File: src/rtl/motor_drive_array.sv
// motor_drive_array
//   Multi-channel half-bridge gate drive core. A shared free-running PWM
//   counter defines the period. At each counter wrap, every channel latches
//   its signed duty word into shadow registers as a direction bit and a
//   saturated magnitude. A per-channel FSM turns the edge-aligned demand
//   (cnt < mag) into complementary high/low gate signals with dead time.
//   A latched driver fault forces all gates off.
//
// Optional feature (macro MOTOR_DRIVE_BRAKE_EN):
//   Adds the brake input. A set brake bit forces that channel's demand low,
//   so the channel settles in LOW once dead time has elapsed (low-side short
//   brake). Fault and enable still take precedence over brake.
//
// Parameters:
//   CHANNELS  number of half-bridge channels (>=1)
//   DUTY_W    width of each signed duty word
//   PWM_W     PWM counter width; period = 2**PWM_W cycles
//   DEADTIME  cycles with both gates off between transitions (>=1)
//
// Ports:
//   CLK           system clock
//   reset_n       asynchronous active-low reset
//   duty          signed duty per channel, channel i at [i*DUTY_W +: DUTY_W]
//   enable        per-channel enable
//   brake         per-channel low-side brake (MOTOR_DRIVE_BRAKE_EN only)
//   fault_n       driver FAULT_N pin, asynchronous, active low
//   fault_clear   single-cycle request to clear the latched fault
//   pwm_h/pwm_l   high-side / low-side gate drives
//   dir           direction, 1 = negative duty (valid from cnt == 0)
//   period_start  one-cycle pulse while the counter is 0
//   faulted       latched fault status
module motor_drive_array #(
  parameter int unsigned CHANNELS = 2,
  parameter int unsigned DUTY_W   = 24,
  parameter int unsigned PWM_W    = 10,
  parameter int unsigned DEADTIME = 16
) (
  input  logic                       CLK,
  input  logic                       reset_n,
  input  logic [CHANNELS*DUTY_W-1:0] duty,
  input  logic [CHANNELS-1:0]        enable,
`ifdef MOTOR_DRIVE_BRAKE_EN
  input  logic [CHANNELS-1:0]        brake,
`endif
  input  logic                       fault_n,
  input  logic                       fault_clear,
  output logic [CHANNELS-1:0]        pwm_h,
  output logic [CHANNELS-1:0]        pwm_l,
  output logic [CHANNELS-1:0]        dir,
  output logic                       period_start,
  output logic                       faulted
);

  localparam int unsigned DT_W = $clog2(DEADTIME + 1);
  localparam int unsigned AW   = (DUTY_W > PWM_W) ? DUTY_W : PWM_W;
  localparam logic [PWM_W-1:0] CNT_MAX   = '1;
  localparam logic [DT_W-1:0]  DT_RELOAD = DT_W'(DEADTIME - 1);

  typedef enum logic [2:0] {
    ST_IDLE,
    ST_DT_L,
    ST_LOW,
    ST_DT_H,
    ST_HIGH
  } state_t;

  // ---------------------------------------------------------------------
  // Shared counter, period pulse and fault latch
  // ---------------------------------------------------------------------
  logic [PWM_W-1:0] cnt_d, cnt_q;
  logic             period_start_d, period_start_q;
  logic             fault_meta_d, fault_meta_q;
  logic             fault_sync_d, fault_sync_q;
  logic             faulted_d, faulted_q;
  logic             wrap;

  assign wrap = (cnt_q == CNT_MAX);

  always_comb begin
    cnt_d          = cnt_q + PWM_W'(1);
    // Registered so the pulse lines up with cnt == 0 but stays low out of reset.
    period_start_d = wrap;
    fault_meta_d   = fault_n;
    fault_sync_d   = fault_meta_q;
    faulted_d      = faulted_q;
    // A fault seen on the same edge as a clear request wins.
    if (!fault_sync_q) begin
      faulted_d = 1'b1;
    end else if (fault_clear) begin
      faulted_d = 1'b0;
    end
  end

  always_ff @(posedge CLK or negedge reset_n) begin
    if (!reset_n) begin
      cnt_q          <= '0;
      period_start_q <= 1'b0;
      fault_meta_q   <= 1'b1;
      fault_sync_q   <= 1'b1;
      faulted_q      <= 1'b0;
    end else begin
      cnt_q          <= cnt_d;
      period_start_q <= period_start_d;
      fault_meta_q   <= fault_meta_d;
      fault_sync_q   <= fault_sync_d;
      faulted_q      <= faulted_d;
    end
  end

  assign period_start = period_start_q;
  assign faulted      = faulted_q;

  // ---------------------------------------------------------------------
  // Per-channel shadow registers and gate FSM
  // ---------------------------------------------------------------------
  for (genvar g = 0; g < CHANNELS; g++) begin : g_ch
    logic [DUTY_W-1:0] duty_raw;
    logic              duty_neg;
    logic [DUTY_W-1:0] duty_abs;
    logic [AW-1:0]     abs_ext;
    logic [PWM_W-1:0]  mag_sat;
    logic [PWM_W-1:0]  mag_sh_d, mag_sh_q;
    logic              dir_sh_d, dir_sh_q;
    logic              dir_d, dir_q;
    logic              req;
    state_t            state_d, state_q;
    logic [DT_W-1:0]   dt_d, dt_q;
    logic              pwm_h_d, pwm_h_q;
    logic              pwm_l_d, pwm_l_q;

    assign duty_raw = duty[g*DUTY_W +: DUTY_W];

    always_comb begin
      duty_neg = duty_raw[DUTY_W-1];
      // Two's-complement negate; the most negative word becomes 2**(DUTY_W-1)
      // as an unsigned value, which then saturates like any large magnitude.
      duty_abs = duty_neg ? ('0 - duty_raw) : duty_raw;
      abs_ext  = AW'(duty_abs);
      mag_sat  = (abs_ext > AW'(CNT_MAX)) ? CNT_MAX : PWM_W'(abs_ext);

      mag_sh_d = mag_sh_q;
      dir_sh_d = dir_sh_q;
      if (wrap) begin
        mag_sh_d = mag_sat;
        dir_sh_d = duty_neg;
      end
      // Follows the shadow's next value so dir is already valid at cnt == 0.
      dir_d = dir_sh_d;
    end

`ifdef MOTOR_DRIVE_BRAKE_EN
    assign req = (cnt_q < mag_sh_q) & ~brake[g];
`else
    assign req = (cnt_q < mag_sh_q);
`endif

    always_comb begin
      state_d = state_q;
      dt_d    = dt_q;
      if (!enable[g] || faulted_q) begin
        state_d = ST_IDLE;
      end else begin
        case (state_q)
          ST_IDLE: state_d = ST_DT_L;
          ST_DT_L: begin
            if (req)              state_d = ST_HIGH;
            else if (dt_q == '0)  state_d = ST_LOW;
            else                  dt_d    = dt_q - DT_W'(1);
          end
          ST_LOW:  if (req) state_d = ST_DT_H;
          ST_DT_H: begin
            if (!req)             state_d = ST_LOW;
            else if (dt_q == '0)  state_d = ST_HIGH;
            else                  dt_d    = dt_q - DT_W'(1);
          end
          ST_HIGH: if (!req) state_d = ST_DT_L;
          default: state_d = ST_IDLE;
        endcase
      end
      // Dead-time counter reloads on entry, so each dead-time state lasts
      // exactly DEADTIME cycles unless demand cuts it short.
      if ((state_d == ST_DT_L && state_q != ST_DT_L) ||
          (state_d == ST_DT_H && state_q != ST_DT_H)) begin
        dt_d = DT_RELOAD;
      end
      pwm_h_d = (state_d == ST_HIGH);
      pwm_l_d = (state_d == ST_LOW);
    end

    always_ff @(posedge CLK or negedge reset_n) begin
      if (!reset_n) begin
        mag_sh_q <= '0;
        dir_sh_q <= 1'b0;
        dir_q    <= 1'b0;
        state_q  <= ST_IDLE;
        dt_q     <= '0;
        pwm_h_q  <= 1'b0;
        pwm_l_q  <= 1'b0;
      end else begin
        mag_sh_q <= mag_sh_d;
        dir_sh_q <= dir_sh_d;
        dir_q    <= dir_d;
        state_q  <= state_d;
        dt_q     <= dt_d;
        pwm_h_q  <= pwm_h_d;
        pwm_l_q  <= pwm_l_d;
      end
    end

    // Gates drop in the same cycle the fault latches, ahead of the FSM
    // reaching IDLE on the following edge.
    assign pwm_h[g] = pwm_h_q & ~faulted_q;
    assign pwm_l[g] = pwm_l_q & ~faulted_q;
    assign dir[g]   = dir_q;
  end

endmodule

File: config.mk
export PLATFORM = asap7
export DESIGN_NAME = motor_drive_array
export DESIGN_NICKNAME = d
export VERILOG_FILES = /design/src/rtl/motor_drive_array.sv
export SDC_FILE = /design/constraint.sdc
export NUM_CORES = 1
export LEC_CHECK = 0
export BUFFER_PORTS_ARGS = -buffer_cell BUFx2_ASAP7_75t_R
export CORE_UTILIZATION = 45
export CORNER = TC
export DETAILED_ROUTE_END_ITERATION = 6
export PLACE_DENSITY = 0.75
export SKIP_LAST_GASP = 1
export SYNTH_ARGS = -nofsm -noshare
export SYNTH_HDL_FRONTEND = slang
export SYNTH_SLANG_ARGS = --single-unit
File: constraint.sdc
# times in ps, capacitances in fF
create_clock -name CLK -period 860 [get_ports CLK]
set_clock_uncertainty 20 [all_clocks]
set_input_delay 43 -clock CLK [delete_from_list [all_inputs] [get_ports CLK]]
set_output_delay 43 -clock CLK [all_outputs]
set_load 3 [all_outputs]
File: asap7_excerpts/config.mk
# Some lines of asap7/config.mk
# The design's config.mk overrides what is set with ?=.
export DONT_USE_CELLS          = *x1p*_ASAP7* *xp*_ASAP7*
export DONT_USE_CELLS          += SDF* ICG*
export IO_PLACER_H             ?= M4
export IO_PLACER_V             ?= M5
export PLACE_DENSITY ?= 0.60
export MIN_ROUTING_LAYER       ?= M2
export MIN_CLK_ROUTING_LAYER   ?= M4
export MAX_ROUTING_LAYER       ?= M7
File: asap7_excerpts/tech.lef
# Some lines of asap7/lef/asap7_tech_1x_201209.lef
LAYER M1
  TYPE ROUTING ;
  DIRECTION VERTICAL ;
  PITCH 0.036 ;
  WIDTH 0.018 ;
END M1
LAYER M2
  TYPE ROUTING ;
  DIRECTION HORIZONTAL ;
  WIDTH 0.018 ;
  PITCH 0.045 0.036 ;
END M2
LAYER M3
  TYPE ROUTING ;
  DIRECTION VERTICAL ;
  PITCH 0.036 ;
  WIDTH 0.018 ;
END M3
LAYER M4
  TYPE ROUTING ;
  DIRECTION HORIZONTAL ;
  PITCH 0.048 ;
  WIDTH 0.024 ;
END M4
LAYER M5
  TYPE ROUTING ;
  DIRECTION VERTICAL ;
  PITCH 0.048 ;
  WIDTH 0.024 ;
END M5
LAYER M6
  TYPE ROUTING ;
  DIRECTION HORIZONTAL ;
  PITCH 0.064 ;
  WIDTH 0.032 ;
END M6
LAYER M7
  TYPE ROUTING ;
  DIRECTION VERTICAL ;
  PITCH 0.064 ;
  WIDTH 0.032 ;
  TYPE ROUTING ;
  DIRECTION VERTICAL ;
END M7
# Some lines of asap7/lef/asap7sc7p5t_28_R_1x_220121a.lef
SITE asap7sc7p5t
  CLASS CORE ;
  SIZE 0.054 BY 0.270 ;
END asap7sc7p5t
File: asap7_excerpts/setRC.tcl
# Some lines of asap7/setRC.tcl
# kohm/um and fF/um, for estimates until the routed wires are extracted.
set_layer_rc -layer M2 -resistance 4.62311E-02 -capacitance 1.84542E-01
set_layer_rc -layer M3 -resistance 3.63251E-02 -capacitance 1.53955E-01
set_layer_rc -layer M4 -resistance 2.03083E-02 -capacitance 1.89434E-01
set_layer_rc -layer M5 -resistance 1.93005E-02 -capacitance 1.71593E-01
set_layer_rc -layer M6 -resistance 1.18619E-02 -capacitance 1.76146E-01
set_layer_rc -layer M7 -resistance 1.25311E-02 -capacitance 1.47030E-01
set_wire_rc -signal -resistance 3.23151E-02 -capacitance 1.73323E-01
set_wire_rc -clock -resistance 5.13971E-02 -capacitance 1.44549E-01
File: asap7_excerpts/cells.lib
/* An excerpt, not the whole library; the values are those that the flow read. It holds, for a
   selection of cell families, the type with the most total area after synthesis of the first run.
   It also covers part of the worst setup path after synthesis of the first run. Some of that path's
   arcs have their delay table, in full. Of an arc's conditions, only those that set its delay on
   the path are kept. The other tables are samples, cut to their first index points. All files have
   the units and conditions of the first. Other cells, attributes and tables are omitted. */
/* asap7/lib/NLDM/asap7sc7p5t_AO_RVT_TT_nldm_211120.lib.gz */
library (asap7sc7p5t_AO_RVT_TT_nldm_211120) {
  delay_model : table_lookup;
  capacitive_load_unit (1,ff);
  leakage_power_unit : "1pW";
  time_unit : "1ps";
  voltage_unit : "1V";
  nom_temperature : 25;
  nom_voltage : 0.7;
  operating_conditions (PVT_0P7V_25C) {
    process : 1;
    temperature : 25;
    voltage : 0.7;
  }
  lu_table_template (delay_template_7x7_x1) {
    variable_1 : input_net_transition;
    variable_2 : total_output_net_capacitance;
  }
  power_lut_template (power_template_7x7_x1) {
    variable_1 : input_transition_time;
    variable_2 : total_output_net_capacitance;
  }
  cell (AOI22x1_ASAP7_75t_R) {
    area : 0.1458;
    leakage_power () {
      value : 176.342;
    }
    pin (Y) {
      direction : output;
      function : "(!A1 * !B1) + (!A1 * !B2) + (!A2 * !B1) + (!A2 * !B2)";
      max_capacitance : 46.08;
      timing () {
        related_pin : "B1";
        timing_sense : negative_unate;
        timing_type : combinational;
        when : "(!A1 * A2 * B2)";
        cell_rise (delay_template_7x7_x1) {
          index_1 ("5, 10, 20, 40, 80, 160, 320");
          index_2 ("0.72, 1.44, 2.88, 5.76, 11.52, 23.04, 46.08");
          values ( \
            "12.5369, 15.367, 20.9742, 32.1341, 54.4161, 98.921, 187.872", \
            "13.9653, 16.807, 22.4304, 33.6163, 55.8895, 100.389, 189.344", \
            "16.6124, 19.5234, 25.144, 36.3666, 58.6701, 103.122, 192.072", \
            "20.7776, 24.1448, 30.409, 41.6455, 64.0026, 108.611, 197.509", \
            "26.5023, 30.847, 38.2892, 51.5829, 74.8938, 119.463, 208.368", \
            "34.5226, 40.1649, 49.9238, 66.4103, 93.8982, 141.114, 230.361", \
            "46.2066, 53.2686, 66.1141, 87.4171, 121.917, 178.42, 273.676" \
          );
        }
      }
      internal_power () {
        related_pin : "B2";
        when : "(!A1 * !A2 * B1)";
        rise_power (power_template_7x7_x1) {
          index_1 ("5, 10, 20");
          index_2 ("0.72, 1.44");
          values ( \
            "0.435391, 0.439499", \
            "0.427013, 0.432097", \
            "0.419642, 0.423895" \
          );
        }
      }
    }
    pin (A1) {
      direction : input;
      capacitance : 1.07125;
    }
    pin (A2) {
      direction : input;
      capacitance : 1.20547;
    }
    pin (B1) {
      direction : input;
      capacitance : 0.977455;
    }
    pin (B2) {
      direction : input;
      capacitance : 1.12135;
    }
  }
}
/* asap7/lib/NLDM/asap7sc7p5t_INVBUF_RVT_TT_nldm_220122.lib.gz */
library (asap7sc7p5t_INVBUF_RVT_TT_nldm_211120) {
  cell (INVx1_ASAP7_75t_R) {
    area : 0.04374;
    leakage_power () {
      value : 51.1588;
    }
    pin (Y) {
      direction : output;
      function : "!A";
      max_capacitance : 46.08;
    }
    pin (A) {
      direction : input;
      capacitance : 0.619928;
    }
  }
}
/* asap7/lib/NLDM/asap7sc7p5t_SEQ_RVT_TT_nldm_220123.lib */
library (asap7sc7p5t_SEQ_RVT_TT_nldm_220123) {
  power_lut_template (passive_power_template_7x1) {
    variable_1 : input_transition_time;
  }
  cell (DFFASRHQNx1_ASAP7_75t_R) {
    area : 0.37908;
    leakage_power () {
      value : 288.555;
    }
    pin (QN) {
      direction : output;
      function : "IQN";
      max_capacitance : 46.08;
    }
    pin (CLK) {
      direction : input;
      capacitance : 0.462899;
      internal_power () {
        when : "(!D * !RESETN * !SETN * !QN)";
        rise_power (passive_power_template_7x1) {
          index_1 ("5, 10, 20");
          values ( \
            "0.267014, 0.264108, 0.259228" \
          );
        }
      }
    }
    pin (D) {
      direction : input;
      capacitance : 0.561679;
    }
    pin (RESETN) {
      direction : input;
      capacitance : 0.73979;
    }
    pin (SETN) {
      direction : input;
      capacitance : 1.07945;
    }
    ff (IQN,IQNN) {
      clear : "!SETN";
      clocked_on : "CLK";
      next_state : "!D";
      preset : "!RESETN";
    }
  }
}
/* asap7/lib/NLDM/asap7sc7p5t_SIMPLE_RVT_TT_nldm_211120.lib.gz */
library (asap7sc7p5t_SIMPLE_RVT_TT_nldm_211120) {
  lu_table_template (delay_template_7x7_x1) {
    variable_1 : input_net_transition;
    variable_2 : total_output_net_capacitance;
  }
  cell (AND2x2_ASAP7_75t_R) {
    area : 0.08748;
    leakage_power () {
      value : 149.786;
    }
    pin (Y) {
      direction : output;
      function : "(A * B)";
      max_capacitance : 92.16;
    }
    pin (A) {
      direction : input;
      capacitance : 0.483326;
    }
    pin (B) {
      direction : input;
      capacitance : 0.526322;
    }
  }
  cell (OR5x1_ASAP7_75t_R) {
    area : 0.11664;
    pin (Y) {
      direction : output;
      function : "(A) + (B) + (C) + (D) + (E)";
      max_capacitance : 46.08;
      timing () {
        related_pin : "D";
        timing_sense : positive_unate;
        timing_type : combinational;
        cell_fall (delay_template_7x7_x1) {
          index_1 ("5, 10, 20, 40, 80, 160, 320");
          index_2 ("0.72, 1.44, 2.88, 5.76, 11.52, 23.04, 46.08");
          values ( \
            "44.6908, 49.2115, 56.4954, 68.3549, 88.8618, 127.063, 201.907", \
            "45.8259, 50.3696, 57.6235, 69.4994, 90.048, 128.197, 203.048", \
            "47.8468, 52.3726, 59.6515, 71.5095, 92.0576, 130.219, 205.047", \
            "51.3961, 55.9351, 63.1926, 75.0521, 95.6129, 133.757, 208.621", \
            "56.8545, 61.5112, 68.937, 80.9289, 101.544, 139.736, 214.59", \
            "64.6444, 69.4907, 77.1637, 89.4684, 110.467, 149.096, 224.027", \
            "76.0607, 81.3462, 89.5397, 102.439, 123.923, 162.694, 238.036" \
          );
        }
      }
    }
    pin (A) {
      direction : input;
      capacitance : 0.516661;
    }
    pin (B) {
      direction : input;
      capacitance : 0.469667;
    }
    pin (C) {
      direction : input;
      capacitance : 0.468006;
    }
    pin (D) {
      direction : input;
      capacitance : 0.468636;
    }
    pin (E) {
      direction : input;
      capacitance : 0.505944;
    }
  }
  cell (XNOR2x2_ASAP7_75t_R) {
    area : 0.16038;
    leakage_power () {
      value : 236.537;
    }
    pin (Y) {
      direction : output;
      function : "(A * B) + (!A * !B)";
      max_capacitance : 92.16;
    }
    pin (A) {
      direction : input;
      capacitance : 0.972655;
    }
    pin (B) {
      direction : input;
      capacitance : 0.940348;
    }
  }
}
=== Cells and area after synthesis of the first run, for the excerpt's cell types ===
{| class="wikitable"
|+ Cells by type
! cell !! number !! total area (µm²)
|-
| DFFASRHQNx1 || 54 || 20.470
|-
| AOI22x1 || 28 || 4.082
|-
| XNOR2x2 || 25 || 4.010
|-
| INVx1 || 60 || 2.624
|-
| AND2x2 || 29 || 2.537
|-
| OR5x1 || 5 || 0.583
|-
| other types (28) || 212 || 21.797
|-
| total || 413 || 56.104
|}

=== Slew, load and delay along the worst setup path after synthesis of the first run ===
No wires, ideal clock.

* Path kind: input to register
* Arrival at the input port: 43.0 ps

{| class="wikitable"
|+ Arcs
! cell !! pins !! edges !! input transition (ps) !! output load (fF) !! arc delay (ps) !! arrival at the output (ps)
|-
| OR5x1 || E -> Y || fall -> fall || 0.0 || 2.70 || 55.2 || 98.2
|-
| OR5x1 || D -> Y || fall -> fall || 30.3 || 2.75 || 60.8 || 159.1
|-
| OR4x1 || C -> Y || fall -> fall || 30.7 || 3.59 || 54.5 || 213.5
|-
| NOR2x1 || B -> Y || fall -> rise || 33.3 || 1.50 || 19.2 || 232.7
|-
| NOR2x1 || B -> Y || rise -> fall || 23.7 || 1.52 || 16.0 || 248.7
|-
| XNOR2x1 || B -> Y || fall -> fall || 19.1 || 0.40 || 21.3 || 269.9
|-
| OA211x2 || C -> Y || fall -> fall || 10.5 || 0.40 || 35.9 || 305.8
|-
| OA211x2 || C -> Y || fall -> fall || 12.0 || 1.20 || 38.7 || 344.5
|-
| BUFx6f || A -> Y || fall -> fall || 14.8 || 9.91 || 24.3 || 368.8
|-
| AOI22x1 || B1 -> Y || fall -> rise || 16.0 || 0.56 || 14.9 || 383.7
|}

* Data arrival time: 383.7 ps
* Required time: 812.3 ps
* Setup slack: 428.5 ps

==> impl_metrics.tcl, run 1 <==
set metrics [dict create \
    start_util_pct 45.6 \
    drt_pre_antenna_iters 4 \
    hp-class "input port to asynchronous set/reset pin" \
    seq_area_frac_synth_pct 36.5 \
    final_cell_count_no_fill 630 \
    rows 41 \
    synth_top_cell_by_area "DFFASRHQNx1" \
    slew_violations 0 \
    final_cell_area_sq_um 67.0 \
    yosys.area.top_type_share_pct 36.5 \
    nNetsFinal 601 \
    worst_slack_ps 330 \
    fin_crit_sh_pct 61.7 \
    clk_latency_ps 60 \
    clock_path_buffers 2 \
    required_ps 896 \
    leakage_nw 51.4 \
    critPathLaunchType "flip-flop" \
    dpl_cell_area_sq_um 64.2 \
    synth_cell_types 34 \
    port_buffers 61 \
    drt-initial-drc-count 61 \
    path_max_fanout 25 \
    total_power_uw 125 \
    fin_hold_ws_ps 0.424 \
    drive_gt1_share_pct 36.1 \
    dieWidth_um 13.2 \
    combPwrFrac_pct 22.4 \
    cts_max_level 2 \
    synthAdderAreaFrac_pct 0 \
    grt_pass1_wl_um 1720 \
    netlist_instances 413 \
    syn_area_per_cell_sq_um 0.136 \
    nFillCells 611 \
    swShare_pct 31.3 \
    cts_buffers 5 \
    drt-m2-wl_um 361 \
    arrival_ps 566 \
    wl_um 985 \
    hold_viol 0 \
    synth_compound_area_share_pct 26.8 \
    diodes 0 \
    synth-xor-area-share_pct 8.60 \
    yosys_warnings 1 \
    wl_per_cell_um 1.56 \
    tns_ps 0 \
    die_height_um 13.2 \
    synth-seq-cells 54 \
    dp.cells 595 \
    route.m4.wl_um 69 \
    drc_errors 0 \
    critPathKind "flip-flop to flip-flop" \
    cts_tree "built" \
    dp_slack_ps 337 \
    synth_comb_area_leader "compound AO/OA/AOI/OAI gates" \
    synth_area_leaders "DFFASRHQNx1 (36%), AOI22x1 (7.3%), XNOR2x2 (7.1%)" \
    drv_cap 0 \
    grt_pass1_vias 4058 \
    grt_use_total_pct 7.11 \
    cts_root_buf "BUFx4" \
    gp_congestion 0.554 \
    multi_input_area_sq_um 31.8 \
    vias 4177 \
    status "completed" \
    core_area_sq_um 123 \
    io_pins 62 \
    regArea_sq_um 20.5 \
    clkPwrFrac_pct 32.6 \
    ir_drop_uv 1340 \
    powerDensity_nw_per_um2 1870 \
    seq_power_share_pct 45.0 \
    p_int_uw 86.1 \
    cts_sinks 54 \
    async_reset_ff_share_pct 100 \
    synth-main-ff-cell "DFFASRHQNx1" \
    grt_max_degree 55 \
    post_cts_resized 0 \
    report.final.setup_viol 0 \
    clk_pin_slew_ps 32 \
    area_delta_synth_final_pct 19.5 \
    viasPerCell 6.63 \
    fin_util_pct 54.4 \
    yosysMostFrequentCell "INVx1" \
    dieArea_sq_um 173 \
    end_kind "flip-flop" \
    p_switching_uw 39.2 \
    rsz0062_at_grt "no" \
    synth-simple-area-share_pct 21.2 \
    slew_headroom_pct 48.9 \
    final.min_clock_period_ps 530 \
    wl_m3_um 526 \
    dp_hpwl_um 767 \
    worst_slew_pin_slew_ps 163 \
    rr_worst_depth 8 \
    netlist_area_sq_um 56.1 \
    ant_nets 0 \
    overflow 0 \
    max_freq_mhz 1890 \
    synth_common_cells "INVx1 (60), DFFASRHQNx1 (54), AND2x2 (29), OR3x1 (29), AOI22x1 (28)" \
]
==> layout by cell type, fill, tap and decap left out, types with 2 or more instances in the layout <==
| cell | Yosys | routed |
|---|---|---|
| AO22x1 | 3 | 3 |
| BUFx4 | 0 | 5 |
| OA22x2 | 2 | 2 |
| AOI22x1 | 28 | 28 |
| AND4x1 | 6 | 6 |
| NOR2x1 | 16 | 16 |
| TIEHIx1 | 1 | 54 |
| AO21x1 | 21 | 21 |
| OR2x2 | 8 | 8 |
| AND2x2 | 29 | 29 |
| AOI211x1 | 6 | 6 |
| INVx1 | 60 | 60 |
| AOI21x1 | 11 | 11 |
| OA211x2 | 13 | 13 |
| DFFASRHQNx1 | 54 | 54 |
| AO222x2 | 2 | 2 |
| XNOR2x2 | 25 | 25 |
| NAND2x1 | 8 | 8 |
| OR5x1 | 5 | 5 |
| AO221x1 | 2 | 2 |
| BUFx2 | 12 | 88 |
| AND3x1 | 16 | 16 |
| AND5x1 | 2 | 2 |
| AO32x1 | 3 | 3 |
| OAI21x1 | 13 | 13 |
| OR3x1 | 29 | 29 |
| XOR2x2 | 4 | 4 |
| OR4x1 | 10 | 10 |
| OA21x2 | 17 | 17 |
==> final cells by class <==
class,instances,area share (%)
Clock buffer,6,1.07
Clock inverter,2,0.283
Inverter,60,3.92
Multi-Input combinational cell,283,47.4
Sequential cell,54,30.5
Tap cell,82,3.57
Tie cell,54,3.52
Timing Repair Buffer,89,9.70
==> cells by family (layout without fill, tap and decap cells) <==
group                     count (synthesis)  after routing
DFF                                      54             54
buffers and inverters                    75            157
xor gates and xnor gates                 30             30
AOI/OAI and AO/OA                       123            123
and+or+nand+nor                         130            130
other                                     1             54
==> worst max-delay path, cell delays in order, from the launching register on <==
cell and delay [ps]:
DFFASRHQNx1 93, OR5x1 65, OR3x1 44, OR3x1 39
OR2x2 74, OR3x1 52, AOI211x1 14, AND5x1 83
AOI22x1 26
==> metal layers <==
metal | vias up | part of all wire [%] | global-route usage, %
M1 | 1666 | - | -
M2 | 2296 | 37 | 15.2
M3 | 191 | 53 | 15.6
M4 | 24 | 7.0 | 1.95
M5 | 0 | 2.8 | 1.81
M6 | 0 | 0 | 0
M7 | - | 0 | 0
==> path summary, 6_finish.rpt <==
check / endpoint / slack (ps) / startpoint
worst max register to register: g_ch[0].mag_sh_q[7] / 330 / cnt_q[1]
max in group asynchronous: fault_meta_q / 750 / reset_n
min in group CLK: g_ch[0].mag_sh_q[0] / 2 / duty[0]
worst max-delay path: g_ch[0].mag_sh_q[7] / 330 / cnt_q[1]
worst min register to register: fault_sync_q / 27 / fault_meta_q
worst min-delay path: g_ch[0].dt_q[4] / 0.4 / reset_n
==> state kept, by name (all words and copies together) (netlist names) <==
| name | flops |
|---|---|
| g_ch.mag_sh_q | 20 |
| fault_meta_q | 1 |
| period_start | 1 |
| g_ch.pwm_h_q | 2 |
| faulted | 1 |
| g_ch.pwm_l_q | 2 |
| g_ch.dir_q | 2 |
| cnt_q | 10 |
| g_ch.state_q | 4 |
| g_ch.dt_q | 10 |
| fault_sync_q | 1 |
==> timing repair <==
action | CTS | global route
setup buffers | 0 | 0
hold buffers | 27 | 0
endpoints found under the hold margin | 23 | 0
setup endpoints to repair | 0 | 0
==> power by group through the flow <==
stage / clock network (mW) / registers [mW] / logic, mW
finish: 0.0409 / 0.0564 / 0.0280
global placement: 0 / 0.0583 / 0.0256
floorplan: 0 / 0.0582 / 0.0166
CTS: 0.0418 / 0.0564 / 0.0280
detailed placement: 0 / 0.0583 / 0.0259
global route: 0.0435 / 0.0564 / 0.0296
Power figures use the tool's default switching activity.
==> inputs of run 2 (changes only) <==
==> constraint.sdc (replaced) <==
# times in ps, capacitances in fF
create_clock -name CLK -period 538 [get_ports CLK]
set_clock_uncertainty 20 [all_clocks]
set_input_delay 26.9 -clock CLK [delete_from_list [all_inputs] [get_ports CLK]]
set_output_delay 26.9 -clock CLK [all_outputs]
set_load 3 [all_outputs]
==> run 2 against run 1 <==
Fmax up 16%. Sequential share of layout area down 0.99 points. Wire length up 6.1%. Setup slack worse by 250 ps. Flip-flop and latch count unchanged. Cell count up 4.6%. Critical path type unchanged.
==> impl_metrics.tcl, run 2 (synthesis results as in run 1) <==
set metrics [dict create \
    required_ps 571 \
    hp-class "input port to flip-flop" \
    end_kind "flip-flop" \
    wl_um 1050 \
    start_util_pct 45.6 \
    clock_path_buffers 2 \
    drt_pre_antenna_iters 3 \
    io_pins 62 \
    ir_drop_uv 1990 \
    clkPwrFrac_pct 33.8 \
    critPathKind "flip-flop to flip-flop" \
    clk_pin_slew_ps 30 \
    rows 41 \
    grt_pass1_vias 4236 \
    nNetsFinal 630 \
    drt-m2-wl_um 385 \
    wl_m3_um 554 \
    route.m4.wl_um 66 \
    critPathLaunchType "flip-flop" \
    grt_pass1_wl_um 1790 \
    cts_root_buf "BUFx4" \
    viasPerCell 6.61 \
    status "completed" \
    mostFrequentLayoutCell "BUFx2" \
    drt-initial-drc-count 90 \
    max_freq_mhz 2190 \
    dp_hpwl_um 798 \
    swShare_pct 29.9 \
    reg.largest.list "g_ch.mag_sh_q (20), cnt_q (10), g_ch.dt_q (10)" \
    hold_viol 0 \
    arrival_ps 489 \
    vias 4354 \
    slew_headroom_pct 24.9 \
    cts_buffers 5 \
    dieArea_sq_um 173 \
    path_max_fanout 10 \
    diodes 0 \
    total_power_uw 209 \
    area_delta_synth_final_pct 23.5 \
    largest-register "g_ch.mag_sh_q" \
    leakage_nw 54.1 \
    ant_nets 0 \
    gp_congestion 0.557 \
    p_switching_uw 62.6 \
    die_height_um 13.2 \
    grt_max_degree 55 \
    core_area_sq_um 123 \
    largest_reg_flops 20 \
    slew_violations 0 \
    drc_errors 0 \
    report.final.setup_viol 0 \
    combPwrFrac_pct 23.0 \
    dieWidth_um 13.2 \
    final.min_clock_period_ps 456 \
    rsz0062_at_grt "no" \
    seq_power_share_pct 43.2 \
    cts_sinks 54 \
    cts_max_level 2 \
    highest_layer "M5" \
    wl_per_cell_um 1.59 \
    clk_latency_ps 59 \
    tns_ps 0 \
    p_int_uw 146 \
    powerDensity_nw_per_um2 3020 \
    drive_gt1_share_pct 39.3 \
    grt_use_total_pct 7.45 \
    drv_cap 0 \
    fin_crit_sh_pct 84.7 \
    worst_slew_pin_slew_ps 240 \
    port_buffers 61 \
    cts_tree "built" \
    final_cell_mix "BUFx2 (114), INVx1 (60), DFFASRHQNx1 (54), TIEHIx1 (54)" \
    overflow 0 \
]
## run 2: cell count changes in the layout (fill, tap and decap cells not counted), sizes merged
cell	change
BUF	+30
INV	-1
## run 2: worst max-delay path: stages, from the launching register on
cell and delay, ps:
DFFASRHQNx1 78, OR5x1 62, OR3x1 43, OR3x1 39
OR2x2 41, OR3x1 36, AOI211x1 14, AND5x1 84
AOI22x1 26
## run 2: repair_timing
action,in CTS,in global routing
hold buffers,52,1
hold endpoints to repair,56,1
gates resized for setup,0,0
setup buffers,0,0
## run 2: final cells by class
| cell class | count | area (sq um) |
|---|---|---|
| tie | 54 | 2.36 |
| multi-input combinational | 283 | 31.8 |
| clock inverter | 1 | 0.0729 |
| sequential | 54 | 20.5 |
| timing repair buffer | 118 | 8.66 |
| inverter | 60 | 2.62 |
| fill | 641 | 53.9 |
| clock buffer | 7 | 0.919 |
| tap | 82 | 2.39 |
## run 2: per-layer routing
metal,vias up,GRT usage (%)
M1,1724,-
M2,2415,15.5
M3,185,16.3
M4,30,1.98
M5,0,2.43
M6,0,0
M7,-,0
## run 2: stage by stage
stage	worst slack, ps	hold slack (ps)	instance area (sq um)	utilization [%]	cells
finish	82.1	3.19	69.3	56.3	659
global route	69.8	3.23	69.3	56.3	659
CTS	85.3	0.875	69.2	56.2	658
detailed placement	86.1	13.4	64.4	52.3	598
global placement	88.8	13.6	64.4	52.3	598
floorplan	111	-19.8	58.4	-	466
## run 2: final timing paths
| kind | depth (start not counted) | to | startpoint | slack (ps) |
|---|---|---|---|---|
| min | 5 | g_ch[0].mag_sh_q[0] | duty[0] | 3 |
| max in group asynchronous | 2 | fault_meta_q | reset_n | 397 |
| max | 8 | g_ch[0].mag_sh_q[7] | cnt_q[2] | 82 |
| min reg2reg | 1 | fault_sync_q | fault_meta_q | 25 |
| max reg2reg | 8 | g_ch[0].mag_sh_q[7] | cnt_q[2] | 82 |
| min in group asynchronous | 2 | g_ch[0].dt_q[2] | reset_n | 4 |
## run 2: power groups by stage
stage	sequential, mW	clock (mW)	combinational, mW
after global routing	0.0903	0.0746	0.0506
after floorplan	0.0931	0	0.0265
after detailed placement	0.0933	0	0.0414
after global placement	0.0932	0	0.0409
after CTS	0.0903	0.0713	0.0477
final	0.0903	0.0707	0.0481
==> inputs of run 3 (changes only) <==
==> constraint.sdc (replaced) <==
# times in ps, capacitances in fF
create_clock -name CLK -period 440 [get_ports CLK]
set_clock_uncertainty 20 [all_clocks]
set_input_delay 22 -clock CLK [delete_from_list [all_inputs] [get_ports CLK]]
set_output_delay 22 -clock CLK [all_outputs]
set_load 3 [all_outputs]
==> run 3 against run 2 <==
Cell count grew 2.1%. Wire length grew 0.57%. First-iteration DRC count grew 27%. Clock-buffer cell count grew 1. Non-clock buffer count grew 14. Combinational power grew 27%. Critical path depth grew 1. Core utilization grew 1.0 points. Die area is the same. Cell area grew 1.8%. Total power grew 22%. Critical endpoint is now g_ch[1].mag_sh_q[8].
==> impl_metrics.tcl, run 3 (synthesis results as in run 1) <==
set metrics [dict create \
    drt-m2-wl_um 380 \
    worst_slack_ps 31.1 \
    worst_slew_pin_slew_ps 118 \
    status "completed" \
    cp-startpoint "cnt_q[2]" \
    required_ps 473 \
    fin_hold_ws_ps 1.05 \
    vias 4378 \
    grt_pass1_vias 4248 \
    wl_m3_um 559 \
    reg.largest.list "g_ch.mag_sh_q (20), cnt_q (10), g_ch.dt_q (10)" \
    rr_worst_depth 9 \
    cts_max_level 2 \
    arrival_ps 442 \
    final_cell_mix "BUFx2 (122), INVx1 (60), DFFASRHQNx1 (54), TIEHIx1 (54)" \
    leakage_nw 56.0 \
    drt-initial-drc-count 114 \
    cts_root_buf "BUFx4" \
    route.m4.wl_um 81 \
    r2r_slack_ps 31 \
    mostFrequentLayoutCell "BUFx2" \
    clk_latency_ps 59 \
    ir_drop_uv 2250 \
    port_buffers 61 \
    tns_ps 0 \
    total_power_uw 255 \
    cts_buffers 5 \
    slew_headroom_pct 63.2 \
    hp-class "input port to flip-flop" \
    rows 41 \
    powerDensity_nw_per_um2 3610 \
    critPathKind "flip-flop to flip-flop" \
    end_kind "flip-flop" \
    fin_crit_sh_pct 92.9 \
    gp_congestion 0.556 \
    drt_pre_antenna_iters 4 \
    viasPerCell 6.51 \
    die_height_um 13.2 \
    drc_errors 0 \
    wl_um 1050 \
    rsz0062_at_grt "no" \
    wl_per_cell_um 1.56 \
    final.min_clock_period_ps 409 \
    dpl_cell_area_sq_um 65.0 \
    drv_cap 0 \
    hold_viol 0 \
    slowest_delay_ps 64 \
    largest-register "g_ch.mag_sh_q" \
    diodes 0 \
    final_cell_area_sq_um 70.5 \
    ant_nets 0 \
    grt_max_degree 39 \
    dieWidth_um 13.2 \
    clock_path_buffers 2 \
    critPathLaunchType "flip-flop" \
    grt_use_total_pct 7.60 \
    drive_gt1_share_pct 40.9 \
    endpoint "g_ch[1].mag_sh_q[8]" \
    max_freq_mhz 2450 \
    r2r_end "g_ch[1].mag_sh_q[8]" \
    start_util_pct 45.6 \
    grt_pass1_wl_um 1820 \
    cts_tree "built" \
    slew_violations 0 \
    core_area_sq_um 123 \
    report.final.setup_viol 0 \
    path_max_fanout 10 \
    cts_sinks 54 \
    clk_pin_slew_ps 27 \
    crit_top_cell "OA211x2" \
    dp_slack_ps 8.53 \
    largest_reg_flops 20 \
    dieArea_sq_um 173 \
    area_delta_synth_final_pct 25.7 \
    dp_hpwl_um 812 \
    crit_chain "OR5x1, OR3x1, OR3x1, OR2x2, AOI21x1, OA211x2, OA211x2, OA211x2, AOI22x1" \
    cts_setup_buffers 0 \
    slowest_stage "DFFASRHQNx1" \
    io_pins 62 \
    r2r-start "cnt_q[2]" \
    overflow 0 \
    nNetsFinal 644 \
]
## run 3: changes by cell type in the layout (fill, tap and decap cells not counted), sizes merged
cell	previous run	this run
BUF	125	140
INV	61	60
## run 3: worst max-delay path: cells and delay by family (launching register included)
| family | cells | cell delay (ps) |
|---|---|---|
| AO/OA/AOI/OAI | 5 | 139 |
| AND/OR/NAND/NOR | 4 | 179 |
| flip-flops | 1 | 64 |
## run 3: metrics by stage
stage	instances	utilization [%]
after floorplan	466	-
after global placement	605	52.8
after detailed placement	605	52.8
after CTS	673	57.1
after global routing	673	57.3
final	673	57.3
## run 3: how the worst min path moves through the flow
stage / startpoint / to / slack (ps) / cells past startpoint
detailed placement: fault_n / fault_meta_q / 8 / 1
finish: duty[24] / g_ch[1].mag_sh_q[0] / 1 / 5
global route: duty[0] / g_ch[0].mag_sh_q[0] / 4 / 5
CTS: duty[0] / g_ch[0].mag_sh_q[0] / 0.3 / 5
floorplan: reset_n / fault_meta_q / -25 / 0
global placement: fault_n / fault_meta_q / 9 / 1
## run 3: what timing repair did
action,4_1_cts,5_1_grt
hold buffers,60,0
endpoints found under the hold margin,42,0
resized for setup,0,1
endpoints found under the setup margin,0,1
## run 3: report_power, final
group | leakage [nW] | switching, mW | internal, mW
Combinational | 44.9 | 0.0296 | 0.0312
Sequential | 9.84 | 0.00172 | 0.109
Clock | 1.21 | 0.0434 | 0.0400
Total | 56.0 | 0.0748 | 0.180
## run 3: area by class of cell
class	count	area, sq um
Inverter	60	2.62
Tie cell	54	2.36
Tap cell	82	2.39
Fill cell	622	52.6
Timing Repair Buffer	132	9.78
Clock buffer	8	0.962
Multi-Input combinational cell	283	31.9
Sequential cell	54	20.5
## run 3: routing by layer
| metal | vias up | share of wire, % | GRT usage (%) |
|---|---|---|---|
| M1 | 1752 | - | - |
| M6 | 0 | 0 | 0 |
| M7 | - | 0 | 0 |
| M5 | 0 | 2.7 | 1.98 |
| M4 | 25 | 7.7 | 2.25 |
| M3 | 206 | 53 | 16.8 |
| M2 | 2395 | 36 | 15.8 |
